<file path="config.mk">
export PLATFORM = asap7
export DESIGN_NAME = execute_stage
export DESIGN_NICKNAME = d
export VERILOG_FILES = /design/src/rtl/execute_stage.sv
export SDC_FILE = /design/constraint.sdc
export NUM_CORES = 1
export LEC_CHECK = 0
export BUFFER_PORTS_ARGS = -buffer_cell BUFx2_ASAP7_75t_R
export CORE_MARGIN = 2
export CORE_UTILIZATION = 50
export CORNER = TC
export DETAILED_ROUTE_END_ITERATION = 16
export PLACE_DENSITY = 0.72
export SYNTH_ARGS = -nofsm -noshare
export SYNTH_HDL_FRONTEND = slang
export SYNTH_SLANG_ARGS = --single-unit
export TNS_END_PERCENT = 30
</file>
<file path="constraint.sdc">
# times in ps, capacitances in fF
create_clock -name clk_i -period 2150 [get_ports clk_i]
set_input_delay 645 -clock clk_i [delete_from_list [all_inputs] [get_ports clk_i]]
set_output_delay 645 -clock clk_i [all_outputs]
set_load 1 [all_outputs]
</file>
<file path="src/rtl/execute_stage.sv">
// RV32I execute stage: operand forwarding, ALU, branch
// resolution and the EX/MEM pipeline register.
module execute_stage #(
  parameter int XLEN = 32
) (
  input  logic            clk_i,
  input  logic            rst_ni,
  input  logic            stall_i,
  input  logic            flush_i,
  input  logic            valid_i,
  input  logic [XLEN-1:0] pc_i,
  input  logic [XLEN-1:0] rs1_data_i,
  input  logic [XLEN-1:0] rs2_data_i,
  input  logic [XLEN-1:0] imm_i,
  input  logic [1:0]      sel_rs1_src_i,
  input  logic [1:0]      sel_rs2_src_i,
  input  logic [XLEN-1:0] mem_fwd_data_i,
  input  logic [XLEN-1:0] wb_fwd_data_i,
  input  logic [3:0]      alu_op_i,
  input  logic            alu_a_pc_i,
  input  logic            alu_b_imm_i,
  input  logic            branch_i,
  input  logic [2:0]      branch_op_i,
  input  logic [4:0]      sel_rd_i,
  input  logic            reg_write_i,
  input  logic            mem_read_i,
  input  logic            mem_write_i,
  output logic            branch_taken_o,
  output logic [XLEN-1:0] branch_target_o,
  output logic            ex_mem_valid_o,
  output logic [XLEN-1:0] ex_mem_alu_result_o,
  output logic [XLEN-1:0] ex_mem_store_data_o,
  output logic [4:0]      ex_mem_sel_rd_o,
  output logic            ex_mem_reg_write_o,
  output logic            ex_mem_mem_read_o,
  output logic            ex_mem_mem_write_o
);

  localparam int SHW = $clog2(XLEN);

  localparam logic [1:0] FU_SRC_REG = 2'd0;
  localparam logic [1:0] FU_SRC_MEM = 2'd1;
  localparam logic [1:0] FU_SRC_WB  = 2'd2;

  logic [XLEN-1:0] fwd_rs1;
  logic [XLEN-1:0] fwd_rs2;
  logic [XLEN-1:0] op_a;
  logic [XLEN-1:0] op_b;
  logic [XLEN-1:0] alu_res;
  logic [SHW-1:0]  shamt;
  logic            cond;

  always_comb begin
    fwd_rs1 = rs1_data_i;
    case (sel_rs1_src_i)
      FU_SRC_MEM: fwd_rs1 = mem_fwd_data_i;
      FU_SRC_WB:  fwd_rs1 = wb_fwd_data_i;
      FU_SRC_REG: fwd_rs1 = rs1_data_i;
      default:    fwd_rs1 = rs1_data_i;
    endcase
  end

  always_comb begin
    fwd_rs2 = rs2_data_i;
    case (sel_rs2_src_i)
      FU_SRC_MEM: fwd_rs2 = mem_fwd_data_i;
      FU_SRC_WB:  fwd_rs2 = wb_fwd_data_i;
      FU_SRC_REG: fwd_rs2 = rs2_data_i;
      default:    fwd_rs2 = rs2_data_i;
    endcase
  end

  assign op_a  = alu_a_pc_i ? pc_i : fwd_rs1;
  assign op_b  = alu_b_imm_i ? imm_i : fwd_rs2;
  assign shamt = op_b[SHW-1:0];

  always_comb begin
    alu_res = '0;
    case (alu_op_i)
      4'd0:  alu_res = op_a + op_b;
      4'd1:  alu_res = op_a - op_b;
      4'd2:  alu_res = op_a << shamt;
      4'd3:  alu_res = {{(XLEN-1){1'b0}},
                        $signed(op_a) < $signed(op_b)};
      4'd4:  alu_res = {{(XLEN-1){1'b0}}, op_a < op_b};
      4'd5:  alu_res = op_a ^ op_b;
      4'd6:  alu_res = op_a >> shamt;
      4'd7:  alu_res = $signed(op_a) >>> shamt;
      4'd8:  alu_res = op_a | op_b;
      4'd9:  alu_res = op_a & op_b;
      4'd10: alu_res = op_b;
      default: alu_res = '0;
    endcase
  end

  // Branches compare forwarded registers, never the immediate.
  always_comb begin
    cond = 1'b0;
    case (branch_op_i)
      3'b000: cond = fwd_rs1 == fwd_rs2;
      3'b001: cond = fwd_rs1 != fwd_rs2;
      3'b100: cond = $signed(fwd_rs1) < $signed(fwd_rs2);
      3'b101: cond = $signed(fwd_rs1) >= $signed(fwd_rs2);
      3'b110: cond = fwd_rs1 < fwd_rs2;
      3'b111: cond = fwd_rs1 >= fwd_rs2;
      default: cond = 1'b0;
    endcase
  end

  assign branch_taken_o = valid_i & branch_i & cond
                        & ~stall_i & ~flush_i;
  assign branch_target_o = pc_i + imm_i;

  always_ff @(posedge clk_i or negedge rst_ni) begin
    if (!rst_ni) begin
      ex_mem_valid_o      <= 1'b0;
      ex_mem_alu_result_o <= '0;
      ex_mem_store_data_o <= '0;
      ex_mem_sel_rd_o     <= '0;
      ex_mem_reg_write_o  <= 1'b0;
      ex_mem_mem_read_o   <= 1'b0;
      ex_mem_mem_write_o  <= 1'b0;
    end else if (flush_i) begin
      ex_mem_valid_o      <= 1'b0;
      ex_mem_reg_write_o  <= 1'b0;
      ex_mem_mem_read_o   <= 1'b0;
      ex_mem_mem_write_o  <= 1'b0;
    end else if (!stall_i) begin
      ex_mem_valid_o      <= valid_i;
      ex_mem_alu_result_o <= alu_res;
      ex_mem_store_data_o <= fwd_rs2;
      ex_mem_sel_rd_o     <= sel_rd_i;
      ex_mem_reg_write_o  <= reg_write_i & valid_i
                           & (sel_rd_i != 5'd0);
      ex_mem_mem_read_o   <= mem_read_i & valid_i;
      ex_mem_mem_write_o  <= mem_write_i & valid_i;
    end
  end

endmodule

</file>
<file path="asap7_excerpts/config.mk">
# From asap7/config.mk (excerpt)
# The design's config.mk overrides what is set with ?=.
export DONT_USE_CELLS          = *x1p*_ASAP7* *xp*_ASAP7*
export DONT_USE_CELLS          += SDF* ICG*
export IO_PLACER_H             ?= M4
export IO_PLACER_V             ?= M5
export PLACE_DENSITY ?= 0.60
export MIN_ROUTING_LAYER       ?= M2
export MIN_CLK_ROUTING_LAYER   ?= M4
export MAX_ROUTING_LAYER       ?= M7
</file>
<file path="asap7_excerpts/tech.lef">
# From asap7/lef/asap7_tech_1x_201209.lef (excerpt)
LAYER M2
  TYPE ROUTING ;
  DIRECTION HORIZONTAL ;
  WIDTH 0.018 ;
  PITCH 0.045 0.036 ;
END M2
LAYER M3
  TYPE ROUTING ;
  DIRECTION VERTICAL ;
  PITCH 0.036 ;
  WIDTH 0.018 ;
END M3
LAYER M4
  TYPE ROUTING ;
  DIRECTION HORIZONTAL ;
  PITCH 0.048 ;
  WIDTH 0.024 ;
END M4
LAYER M5
  TYPE ROUTING ;
  DIRECTION VERTICAL ;
  PITCH 0.048 ;
  WIDTH 0.024 ;
END M5
LAYER M6
  TYPE ROUTING ;
  DIRECTION HORIZONTAL ;
  PITCH 0.064 ;
  WIDTH 0.032 ;
END M6
LAYER M7
  TYPE ROUTING ;
  DIRECTION VERTICAL ;
  PITCH 0.064 ;
  WIDTH 0.032 ;
  TYPE ROUTING ;
  DIRECTION VERTICAL ;
END M7
# From asap7/lef/asap7sc7p5t_28_R_1x_220121a.lef (excerpt)
SITE asap7sc7p5t
  CLASS CORE ;
  SIZE 0.054 BY 0.270 ;
END asap7sc7p5t
</file>
<file path="asap7_excerpts/setRC.tcl">
# From asap7/setRC.tcl (excerpt)
# kohm/um and fF/um, for estimates until the routed wires are extracted.
set_layer_rc -layer M2 -resistance 4.62311E-02 -capacitance 1.84542E-01
set_layer_rc -layer M3 -resistance 3.63251E-02 -capacitance 1.53955E-01
set_layer_rc -layer M4 -resistance 2.03083E-02 -capacitance 1.89434E-01
set_layer_rc -layer M5 -resistance 1.93005E-02 -capacitance 1.71593E-01
set_layer_rc -layer M6 -resistance 1.18619E-02 -capacitance 1.76146E-01
set_layer_rc -layer M7 -resistance 1.25311E-02 -capacitance 1.47030E-01
set_wire_rc -signal -resistance 3.23151E-02 -capacitance 1.73323E-01
set_wire_rc -clock -resistance 5.13971E-02 -capacitance 1.44549E-01
</file>
<file path="asap7_excerpts/cells.lib">
/* Excerpt of the cell library that the flow read, with its values unchanged. It holds, for a
   selection of cell families, the type with the most total area after synthesis. Some cells of the
   worst setup path after layout are included. Delay tables are given for some arcs of that path.
   Where several tables fit an arc's edges, the slowest sets its delay; tables that set no delay on
   this path are left out. All files have the units and conditions of the first. Everything else is
   left out. */
/* asap7/lib/NLDM/asap7sc7p5t_AO_RVT_TT_nldm_211120.lib.gz */
library (asap7sc7p5t_AO_RVT_TT_nldm_211120) {
  delay_model : table_lookup;
  capacitive_load_unit (1,ff);
  leakage_power_unit : "1pW";
  time_unit : "1ps";
  voltage_unit : "1V";
  input_threshold_pct_fall : 50;
  input_threshold_pct_rise : 50;
  nom_temperature : 25;
  nom_voltage : 0.7;
  output_threshold_pct_fall : 50;
  output_threshold_pct_rise : 50;
  slew_lower_threshold_pct_fall : 10;
  slew_lower_threshold_pct_rise : 10;
  slew_upper_threshold_pct_fall : 90;
  slew_upper_threshold_pct_rise : 90;
  operating_conditions (PVT_0P7V_25C) {
    process : 1;
    temperature : 25;
    voltage : 0.7;
  }
  cell (AO21x1_ASAP7_75t_R) {
    area : 0.08748;
    leakage_power () {
      value : 121.333;
    }
    pin (Y) {
      direction : output;
      function : "(A1 * A2) + (B)";
    }
    pin (A1) {
      direction : input;
      capacitance : 0.556025;
      rise_capacitance : 0.556025;
      fall_capacitance : 0.547479;
    }
    pin (A2) {
      direction : input;
      capacitance : 0.57002;
      rise_capacitance : 0.57002;
      fall_capacitance : 0.56961;
    }
    pin (B) {
      direction : input;
      capacitance : 0.570737;
      rise_capacitance : 0.56451;
      fall_capacitance : 0.570737;
    }
  }
}
/* asap7/lib/NLDM/asap7sc7p5t_INVBUF_RVT_TT_nldm_220122.lib.gz */
library (asap7sc7p5t_INVBUF_RVT_TT_nldm_211120) {
  lu_table_template (delay_template_7x7_x1) {
    variable_1 : input_net_transition;
    variable_2 : total_output_net_capacitance;
  }
  cell (INVx2_ASAP7_75t_R) {
    area : 0.05832;
    pin (Y) {
      direction : output;
      function : "!A";
      timing () {
        related_pin : "A";
        timing_sense : negative_unate;
        timing_type : combinational;
        cell_fall (delay_template_7x7_x1) {
          index_1 ("5, 10, 20, 40, 80, 160, 320");
          index_2 ("1.44, 2.88, 5.76, 11.52, 23.04, 46.08, 92.16");
          values ( \
            "5.72438, 8.12161, 12.8499, 22.1735, 40.862, 78.2716, 153.012", \
            "7.30973, 9.83937, 14.5092, 23.8839, 42.5137, 79.938, 154.639", \
            "9.59509, 12.9774, 18.1067, 27.4291, 46.1422, 83.5147, 158.124", \
            "12.5998, 17.2747, 24.2315, 34.7631, 53.3924, 90.5851, 165.239", \
            "16.4394, 22.9061, 32.6405, 46.77, 67.9027, 104.956, 179.416", \
            "21.1929, 30.1373, 43.4081, 62.7872, 91.71, 134.283, 208.809", \
            "26.7563, 38.9331, 57.5861, 84.5454, 124.127, 182.486, 267.653" \
          );
        }
      }
    }
    pin (A) {
      direction : input;
      capacitance : 1.19281;
      rise_capacitance : 1.19281;
      fall_capacitance : 1.19161;
    }
  }
}
/* asap7/lib/NLDM/asap7sc7p5t_SEQ_RVT_TT_nldm_220123.lib */
library (asap7sc7p5t_SEQ_RVT_TT_nldm_220123) {
  cell (DFFASRHQNx1_ASAP7_75t_R) {
    area : 0.37908;
    leakage_power () {
      value : 288.555;
    }
    pin (QN) {
      direction : output;
      function : "IQN";
    }
    pin (CLK) {
      direction : input;
      capacitance : 0.462899;
      rise_capacitance : 0.462899;
      fall_capacitance : 0.461096;
    }
    pin (D) {
      direction : input;
      capacitance : 0.561679;
      rise_capacitance : 0.561679;
      fall_capacitance : 0.558755;
    }
    pin (RESETN) {
      direction : input;
      capacitance : 0.73979;
      rise_capacitance : 0.73979;
      fall_capacitance : 0.737324;
    }
    pin (SETN) {
      direction : input;
      capacitance : 1.07945;
      rise_capacitance : 1.07724;
      fall_capacitance : 1.07945;
    }
    ff (IQN,IQNN) {
      clear : "!SETN";
      clocked_on : "CLK";
      next_state : "!D";
      preset : "!RESETN";
    }
  }
}
/* asap7/lib/NLDM/asap7sc7p5t_SIMPLE_RVT_TT_nldm_211120.lib.gz */
library (asap7sc7p5t_SIMPLE_RVT_TT_nldm_211120) {
  lu_table_template (delay_template_7x7_x1) {
    variable_1 : input_net_transition;
    variable_2 : total_output_net_capacitance;
  }
  cell (AND2x2_ASAP7_75t_R) {
    area : 0.08748;
    leakage_power () {
      value : 149.786;
    }
    pin (Y) {
      direction : output;
      function : "(A * B)";
    }
    pin (A) {
      direction : input;
      capacitance : 0.483326;
      rise_capacitance : 0.483326;
      fall_capacitance : 0.470103;
    }
    pin (B) {
      direction : input;
      capacitance : 0.526322;
      rise_capacitance : 0.526025;
      fall_capacitance : 0.526322;
    }
  }
  cell (MAJx2_ASAP7_75t_R) {
    area : 0.13122;
    pin (Y) {
      direction : output;
      function : "(A * B) + (A * C) + (B * C)";
      timing () {
        related_pin : "C";
        timing_sense : positive_unate;
        timing_type : combinational;
        when : "(!A * B)";
        cell_fall (delay_template_7x7_x1) {
          index_1 ("5, 10, 20, 40, 80, 160, 320");
          index_2 ("1.44, 2.88, 5.76, 11.52, 23.04, 46.08, 92.16");
          values ( \
            "27.1026, 30.654, 36.5086, 46.7065, 65.8418, 103.434, 178.365", \
            "28.7274, 32.2831, 38.1369, 48.3379, 67.4714, 105.066, 179.999", \
            "31.6061, 35.1627, 41.0159, 51.2183, 70.3566, 107.958, 182.889", \
            "36.8218, 40.3671, 46.2383, 56.4334, 75.5673, 113.171, 188.101", \
            "44.6411, 48.3506, 54.463, 64.8294, 84.0649, 121.66, 196.604", \
            "55.4399, 59.5234, 65.8787, 76.5576, 95.9765, 133.694, 208.677", \
            "70.453, 75.0153, 81.9651, 93.1067, 112.764, 150.518, 225.639" \
          );
        }
      }
    }
    pin (A) {
      direction : input;
      capacitance : 0.597618;
      rise_capacitance : 0.597254;
      fall_capacitance : 0.597618;
    }
    pin (B) {
      direction : input;
      capacitance : 1.12771;
      rise_capacitance : 1.11877;
      fall_capacitance : 1.12771;
    }
    pin (C) {
      direction : input;
      capacitance : 0.95901;
      rise_capacitance : 0.95901;
      fall_capacitance : 0.958178;
    }
  }
  cell (NAND2x1_ASAP7_75t_R) {
    area : 0.08748;
    leakage_power () {
      value : 91.2355;
    }
    pin (Y) {
      direction : output;
      function : "(!A) + (!B)";
    }
    pin (A) {
      direction : input;
      capacitance : 0.990183;
      rise_capacitance : 0.990183;
      fall_capacitance : 0.953971;
    }
    pin (B) {
      direction : input;
      capacitance : 0.990331;
      rise_capacitance : 0.988843;
      fall_capacitance : 0.990331;
    }
  }
  cell (OR4x1_ASAP7_75t_R) {
    area : 0.10206;
    pin (Y) {
      direction : output;
      function : "(A) + (B) + (C) + (D)";
      timing () {
        related_pin : "C";
        timing_sense : positive_unate;
        timing_type : combinational;
        cell_fall (delay_template_7x7_x1) {
          index_1 ("5, 10, 20, 40, 80, 160, 320");
          index_2 ("0.72, 1.44, 2.88, 5.76, 11.52, 23.04, 46.08");
          values ( \
            "35.9731, 40.037, 46.6531, 57.6871, 77.3839, 115.103, 189.812", \
            "37.0221, 41.0928, 47.6996, 58.7343, 78.4318, 116.153, 190.878", \
            "39.0437, 43.1296, 49.7185, 60.7637, 80.4681, 118.192, 192.902", \
            "42.902, 46.9748, 53.553, 64.5761, 84.3151, 121.999, 196.723", \
            "48.9047, 53.1594, 59.9944, 71.2785, 91.1183, 128.847, 203.599", \
            "57.799, 62.252, 69.3914, 80.9664, 101.113, 139.253, 214.079", \
            "72.4638, 77.395, 85.0351, 97.0847, 117.632, 155.857, 231.049" \
          );
        }
      }
    }
    pin (A) {
      direction : input;
      capacitance : 0.596175;
      rise_capacitance : 0.596175;
      fall_capacitance : 0.592498;
    }
    pin (B) {
      direction : input;
      capacitance : 0.551855;
      rise_capacitance : 0.541074;
      fall_capacitance : 0.551855;
    }
    pin (C) {
      direction : input;
      capacitance : 0.547777;
      rise_capacitance : 0.537029;
      fall_capacitance : 0.547777;
    }
    pin (D) {
      direction : input;
      capacitance : 0.567232;
      rise_capacitance : 0.554792;
      fall_capacitance : 0.567232;
    }
  }
}
</file>
Yosys cells after proc, flatten, opt, wreduce, memory -nomap -nowiden. Cells that the tools add are included.

Bits in writable memories: 0. Output and inout bits: 106. ROM bits: 0. Latch bits: 0. Bits in registers: 73. Logic and storage cells: 72. Memories kept: 0.

Bitwise logic cells: 13. Eq/ne operators: 22. Muxes and demuxes: 14. Reductions and logical operators: 4. Div/mod/pow operators: 0. $add $sub $neg: 3. Multiply operators: 0. Shift operators: 3. Magnitude comparators: 6.

Operator list (count): 32-bit case mux with 11 select lines (1); 32-bit < comparator (4); 32-bit case mux with 2 select lines (2); 32-bit adder (2); 32-bit >= comparator (2); 32-bit 2-to-1 mux (2); 32-bit AND (1); 32-bit equality test (1); 32-bit inequality test (1); 32-bit bitwise OR (1); 32-bit by 5-bit left shift with 32-bit output (1); 32-bit by 5-bit >> shifter with 32-bit output (1); 32-bit by 5-bit >>> shifter with 32-bit output (1); 32-bit subtractor (1); 32-bit XOR (1); 4-bit by 3-bit equality test with 1-bit output, second input constant (4); 3-bit equality test, second input constant (4); 4-bit equality test, second input constant (3); 1-bit AND (8); 4-bit by 2-bit equality test with 1-bit output, second input constant (2); 1-bit 2-to-1 mux (8); 1-bit case mux with 6 select lines (1); 5-bit nonzero test (1); 2-bit by 1-bit equality test with 1-bit output, second input constant (2); other kinds (8) (10).

Logic depth before layout (Yosys ltp).
Depth after elaboration: 7. Mapped depth: 22. Gate-level depth less buffers: 19.

Least setup slack after synthesis. OpenSTA, ideal clock, no wires.

Path type: input port to output port. Start point: input port sel_rs1_src_i[1]. End point: output port branch_taken_o. Cell stages on the path: 16. Arrival time: 1075.0 ps. Slack: 430.0 ps. Path buffers: 4. Path through: BUFx6f > BUFx12f > BUFx6f > BUFx2 > AND2x2 > AO211x2 > OA211x2 > OR4x1 > OR4x1 > NOR3x1 > NAND2x1 > OR3x1 > XNOR2x2 > OA211x2 > OA21x2 > AO21x1.

Cells in the longest elaborated chain, start to end: 7. Elaborated cells on any way between the ends: 13. Those cells by class: order compare (4); eq/ne (4); mux (2); bitwise (3).

Ends and longest elaborated chain: start: declaration (line 15) `input logic [1:0] sel_rs1_src_i,`; 2-bit equality test / 2-bit by 1-bit equality test with 1-bit output (equally long branches) (line 55) `case (sel_rs1_src_i)`; 32-bit case mux with 2 select lines * (line 55); 32-bit >= comparator, or another cell as far along (line 105) `3'b111: cond = fwd_rs1 >= fwd_rs2;`; 1-bit case mux with 6 select lines * (line 99) `case (branch_op_i)`; 1-bit AND * (line 110) `assign branch_taken_o = valid_i & branch_i & cond`; 1-bit AND * (2 in series) (line 111) `& ~stall_i & ~flush_i;`; end: declaration (line 28) `output logic branch_taken_o,`.

Mark *: on every way between the ends. The rest lies on a longest branch, timed or not.

Final worst setup path.
Start point: input port sel_rs1_src_i[0]. End point: output port branch_taken_o.

Same word-level chain as after synthesis.

Use of the excerpt's cells after synthesis.
Instances and area: DFFASRHQNx1 (count 73, area 27.673 um2); AND2x2 (count 281, area 24.582 um2); AO21x1 (count 250, area 21.870 um2); NAND2x1 (count 244, area 21.345 um2); MAJx2 (count 108, area 14.172 um2); OR4x1 (count 27, area 2.756 um2); INVx2 (count 3, area 0.175 um2); other types (39) (count 1764, area 202.283 um2); total (count 2750, area 314.855 um2).

Worst setup path after layout, arc by arc. With extracted wires. A load is pins plus wire; the timer also models wire resistance, so a delay can differ from the table's value at that load.

Path type: input port to output port. Arrival at the input port: 645.0 ps.

Arc by arc: BUFx2 (pins A -> Y, transitions rise -> rise, wire delay to the input 0.1 ps, slew at the input 0.2 ps, load capacitance 0.98 fF, cell delay 14.3 ps); BUFx3 (pins A -> Y, transitions rise -> rise, wire delay to the input 0.1 ps, slew at the input 8.7 ps, load capacitance 41.82 fF, cell delay 62.7 ps); INVx2 (pins A -> Y, transitions rise -> fall, wire delay to the input 9.2 ps, slew at the input 143.1 ps, load capacitance 38.54 fF, cell delay 108.3 ps); OA211x2 (pins C -> Y, transitions fall -> fall, wire delay to the input 8.1 ps, slew at the input 170.2 ps, load capacitance 4.28 fF, cell delay 96.5 ps); OR4x1 (pins C -> Y, transitions fall -> fall, wire delay to the input 0.3 ps, slew at the input 30.5 ps, load capacitance 0.66 fF, cell delay 40.7 ps); AO22x1 (pins A1 -> Y, transitions fall -> fall, wire delay to the input 0.1 ps, slew at the input 14.5 ps, load capacitance 1.33 fF, cell delay 30.5 ps); OA211x2 (pins A1 -> Y, transitions fall -> fall, wire delay to the input 0.1 ps, slew at the input 15.3 ps, load capacitance 1.95 fF, cell delay 35.5 ps); OA31x2 (pins A3 -> Y, transitions fall -> fall, wire delay to the input 0.2 ps, slew at the input 17.4 ps, load capacitance 0.67 fF, cell delay 25.1 ps); AO221x1 (pins A2 -> Y, transitions fall -> fall, wire delay to the input 0.1 ps, slew at the input 10.6 ps, load capacitance 1.15 fF, cell delay 33.0 ps); MAJx2 (pins C -> Y, transitions fall -> fall, wire delay to the input 0.1 ps, slew at the input 15.3 ps, load capacitance 0.49 fF, cell delay 27.9 ps); OA211x2 (pins B -> Y, transitions fall -> fall, wire delay to the input 0.0 ps, slew at the input 9.6 ps, load capacitance 1.18 fF, cell delay 35.9 ps); XOR2x2 (pins B -> Y, transitions fall -> fall, wire delay to the input 0.1 ps, slew at the input 14.4 ps, load capacitance 0.74 fF, cell delay 27.1 ps); OA21x2 (pins A2 -> Y, transitions fall -> fall, wire delay to the input 0.1 ps, slew at the input 9.5 ps, load capacitance 0.73 fF, cell delay 23.3 ps); AO21x1 (pins B -> Y, transitions fall -> fall, wire delay to the input 0.1 ps, slew at the input 8.8 ps, load capacitance 2.03 fF, cell delay 26.7 ps); BUFx2 (pins A -> Y, transitions fall -> fall, wire delay to the input 0.7 ps, slew at the input 19.3 ps, load capacitance 1.49 fF, cell delay 23.6 ps).

Arrival time: 1275.4 ps. Data required time: 1505.0 ps. Slack: 229.6 ps.

==> impl_metrics.yaml <==
power_and_ir_drop:
  sequentialPowerShare_pct: 12.8
  worst_ir_drop_vdd_mv: 0.3677
  p_leak_uw: 0.2413
  clockPowerShare_pct: 10.5
  switching_share_pct: 47.64
  combPwrFrac_pct: 76.8
  p_sw_uw: 170.1
  p_int_uw: 186.6
  power_density_nw_per_um2: 1059
sta:
  min_period_ps: 1920
  worst_pin_slew_ps: 247.9
  fin_skew_ps: 0
  rsz0062_at_grt: "no"
  maxSlewHeadroom_pct: 22.53
  drv_slew: 0
  finalSetupViolCount: 0
  post-route-period-util_pct: 89.32
  setup_tns_ps: 0
  hold_viol_final: 0
  clock.fmax_mhz: 520.7
outcome:
  status: "complete, no violations"
critical_path:
  path_buf_inv: 4
  worstPathCellList: "BUFx2 -> BUFx3 -> INVx2 -> OA211x2 -> OR4x1 -> AO22x1 -> OA211x2 -> OA31x2 -> AO221x1 -> MAJx2 -> OA211x2 -> XOR2x2 -> OA21x2 -> AO21x1 -> BUFx2"
  cp.arrival_ps: 1275
  end_kind: "output pin"
  cp_top_family: "compound AO/OA/AOI/OAI gates"
  path_max_fanout: 44
  r2r_setup_slack_ps: 1992
  cpPeakStageDelay_ps: 108
  worst_setup_path_start_kind: "input pin"
  crit_type: "input pin to output pin"
  critical_path_required_ps: 1505
  crit_top_cell: "OA211x2"
  cp_slowest_cell: "INVx2"
synth:
  post-synth-top-area-cell: "DFFASRHQNx1"
  netlist_area_um2: 314.9
  synth_top_area_share_pct: 8.789
  ys_top_cells_by_area: "DFFASRHQNx1 8.8%, AND2x2 7.8%, AO21x1 6.9%"
  syn_avg_cell_area_um2: 0.1145
  yosys_most_used_dff: "DFFASRHQNx1"
  ys_types: 46
  synth_warnings: 1
  ys_ff_latch: 73
  async_flop_share_pct: 100.0
  yosysSeqAreaShare_pct: 8.789
  syn_inst: 2750
final_layout:
  syn_to_final_growth_pct: 7.025
  drive_above_1_share_pct: 48.85
  antenna-diode-count: 0
  layout_commonest_cell: "BUFx2"
  final_cell_mix: "320 x BUFx2, 281 x AND2x2, 250 x AO21x1, 244 x NAND2x1, 206 x INVx1"
  nets: 3215
  stdcell_area_um2: 337.0
clocking:
  cts_resized: 0
  hold_buffers: 0
  cts_tree: "done"
  clkSlewWorstSetupHoldPaths_ps: 18
  htreeDepth: 3
  cts_buffers: 9
  clock_path_buffers: 2
  cts.sinks: 73
  clock_latency_ps: 60
  clock-root-buffer: "BUFx8"
  cts_setup_buffers: 0
floorplanning:
  core_area_um2: 621.1
  die_w_um: 29.09
  num_rows: 92
  ioPinCount: 325
  start_util_pct: 50.70
  die_area_um2: 846.5
  dieHeight_um: 29.09
grt:
  grt_max_degree: 71
  grt_pass1_vias: 25860
  grt_usage_pct: 15.72
  grt_pass1_wl_um: 16400
  grt.overflow.total: 0
drt:
  drc: 0
  routedWlPerCell_um: 3.696
  routed_via_density: 9.435
  drt_iter0_markers: 974
  final_antenna_net_count: 0
  routed_wl_um: 11760
  num_vias: 30010
  firstDrtPassIters: 4
placed_design:
  place_congestion: 0.6836
  place_area_um2: 334.2
  dpl.hpwl_um: 9521
  io_buffers: 324
hold_path:
  hp-class: "flop to flop"
job:
  maxCapViolations: 0
==> flip-flops by register name, indices dropped and copies added (netlist names) <==
register / flops
ex_mem_mem_read_o: 1
ex_mem_sel_rd_o: 5
ex_mem_alu_result_o: 32
ex_mem_mem_write_o: 1
ex_mem_reg_write_o: 1
ex_mem_store_data_o: 32
ex_mem_valid_o: 1
==> final timing paths <==
path | start | end | depth (start not counted)
max | sel_rs1_src_i[0] | branch_taken_o | 15
min | ex_mem_alu_result_o[29] | ex_mem_alu_result_o[29] | 1
max reg2reg | ex_mem_alu_result_o[30] | ex_mem_alu_result_o[30] | 3
min reg2reg | ex_mem_alu_result_o[29] | ex_mem_alu_result_o[29] | 1
max in group asynchronous | rst_ni | ex_mem_store_data_o[28] | 2
min in group asynchronous | rst_ni | ex_mem_alu_result_o[20] | 1
==> cell usage after synthesis (27+ instances only) <==
master       instances
AND2x2             281
AND3x1              92
AO211x2             57
AO21x1             250
AO221x1             49
AOI211x1            86
AOI21x1             42
BUFx2              158
DFFASRHQNx1         73
INVx1              207
MAJx2              108
NAND2x1            244
NOR2x1              98
OA211x2            169
OA21x2             102
OA31x2              71
OAI21x1             47
OR2x2              123
OR3x1              104
OR4x1               27
XNOR2x2             67
XOR2x2              73
==> power by group through the flow <==
stage / clock, uW / combinational (uW) / sequential (uW)
final: 37.4 / 274 / 45.5
after global routing: 39.0 / 281 / 45.9
after CTS: 37.6 / 269 / 45.6
after detailed placement: 0 / 269 / 46.5
after global placement: 0 / 267 / 46.4
after floorplan: 0 / 215 / 45.9
==> logic make-up (layout without fill, tap and decap cells) <==
family,count (synthesis),count (layout),synth area share (%)
simple gates,1023,1023,29.23
compound gates,999,999,42.24
fa+ha+maj,112,112,4.760
xor+xnor,142,142,7.242
flops,73,73,8.789
buf+inv,400,575,7.729
other cells,1,73,0.01389
==> routing by layer <==
| metal | GRT usage [%] | wire, um | up-vias |
|---|---|---|---|
| M7 | 0 | 0 | - |
| M6 | 0 | 5 | 0 |
| M5 | 7.119 | 873 | 6 |
| M4 | 8.006 | 2110 | 504 |
| M3 | 30.15 | 5284 | 3250 |
| M2 | 31.95 | 3481 | 15890 |
| M1 | - | - | 10360 |
==> stage by stage <==
step           util, %  hold slack (ps)  total power [uW]  cells  setup slack, ps
2_1_floorplan        -            54.75             260.5   2822            430.0
3_3_place_gp     53.81            56.98             313.0   3165            239.5
3_5_place_dp     53.81            57.51             315.3   3165            236.2
4_1_cts          54.26            57.04             352.6   3181            235.2
5_1_grt          54.26            58.55             366.3   3181            217.1
6_report         54.26            56.58             356.9   3181            229.6
==> worst reg2reg max path: stages (launching register included) <==
cell         delay (ps)
DFFASRHQNx1          65
NAND2x1              25
AND4x1               37
OR3x1                17
==> cell type report <==
class / instances / area, um^2
clock buffers: 10 / 1.779
fillers: 3341 / 284.1
repair buffers: 348 / 25.84
multi-input cells: 2276 / 262.8
well taps: 184 / 5.365
flip-flops and latches: 73 / 27.67
clock inverters: 6 / 0.9914
tie cells: 73 / 3.193
inverters: 211 / 9.331
(Power assumes the default switching activity.)
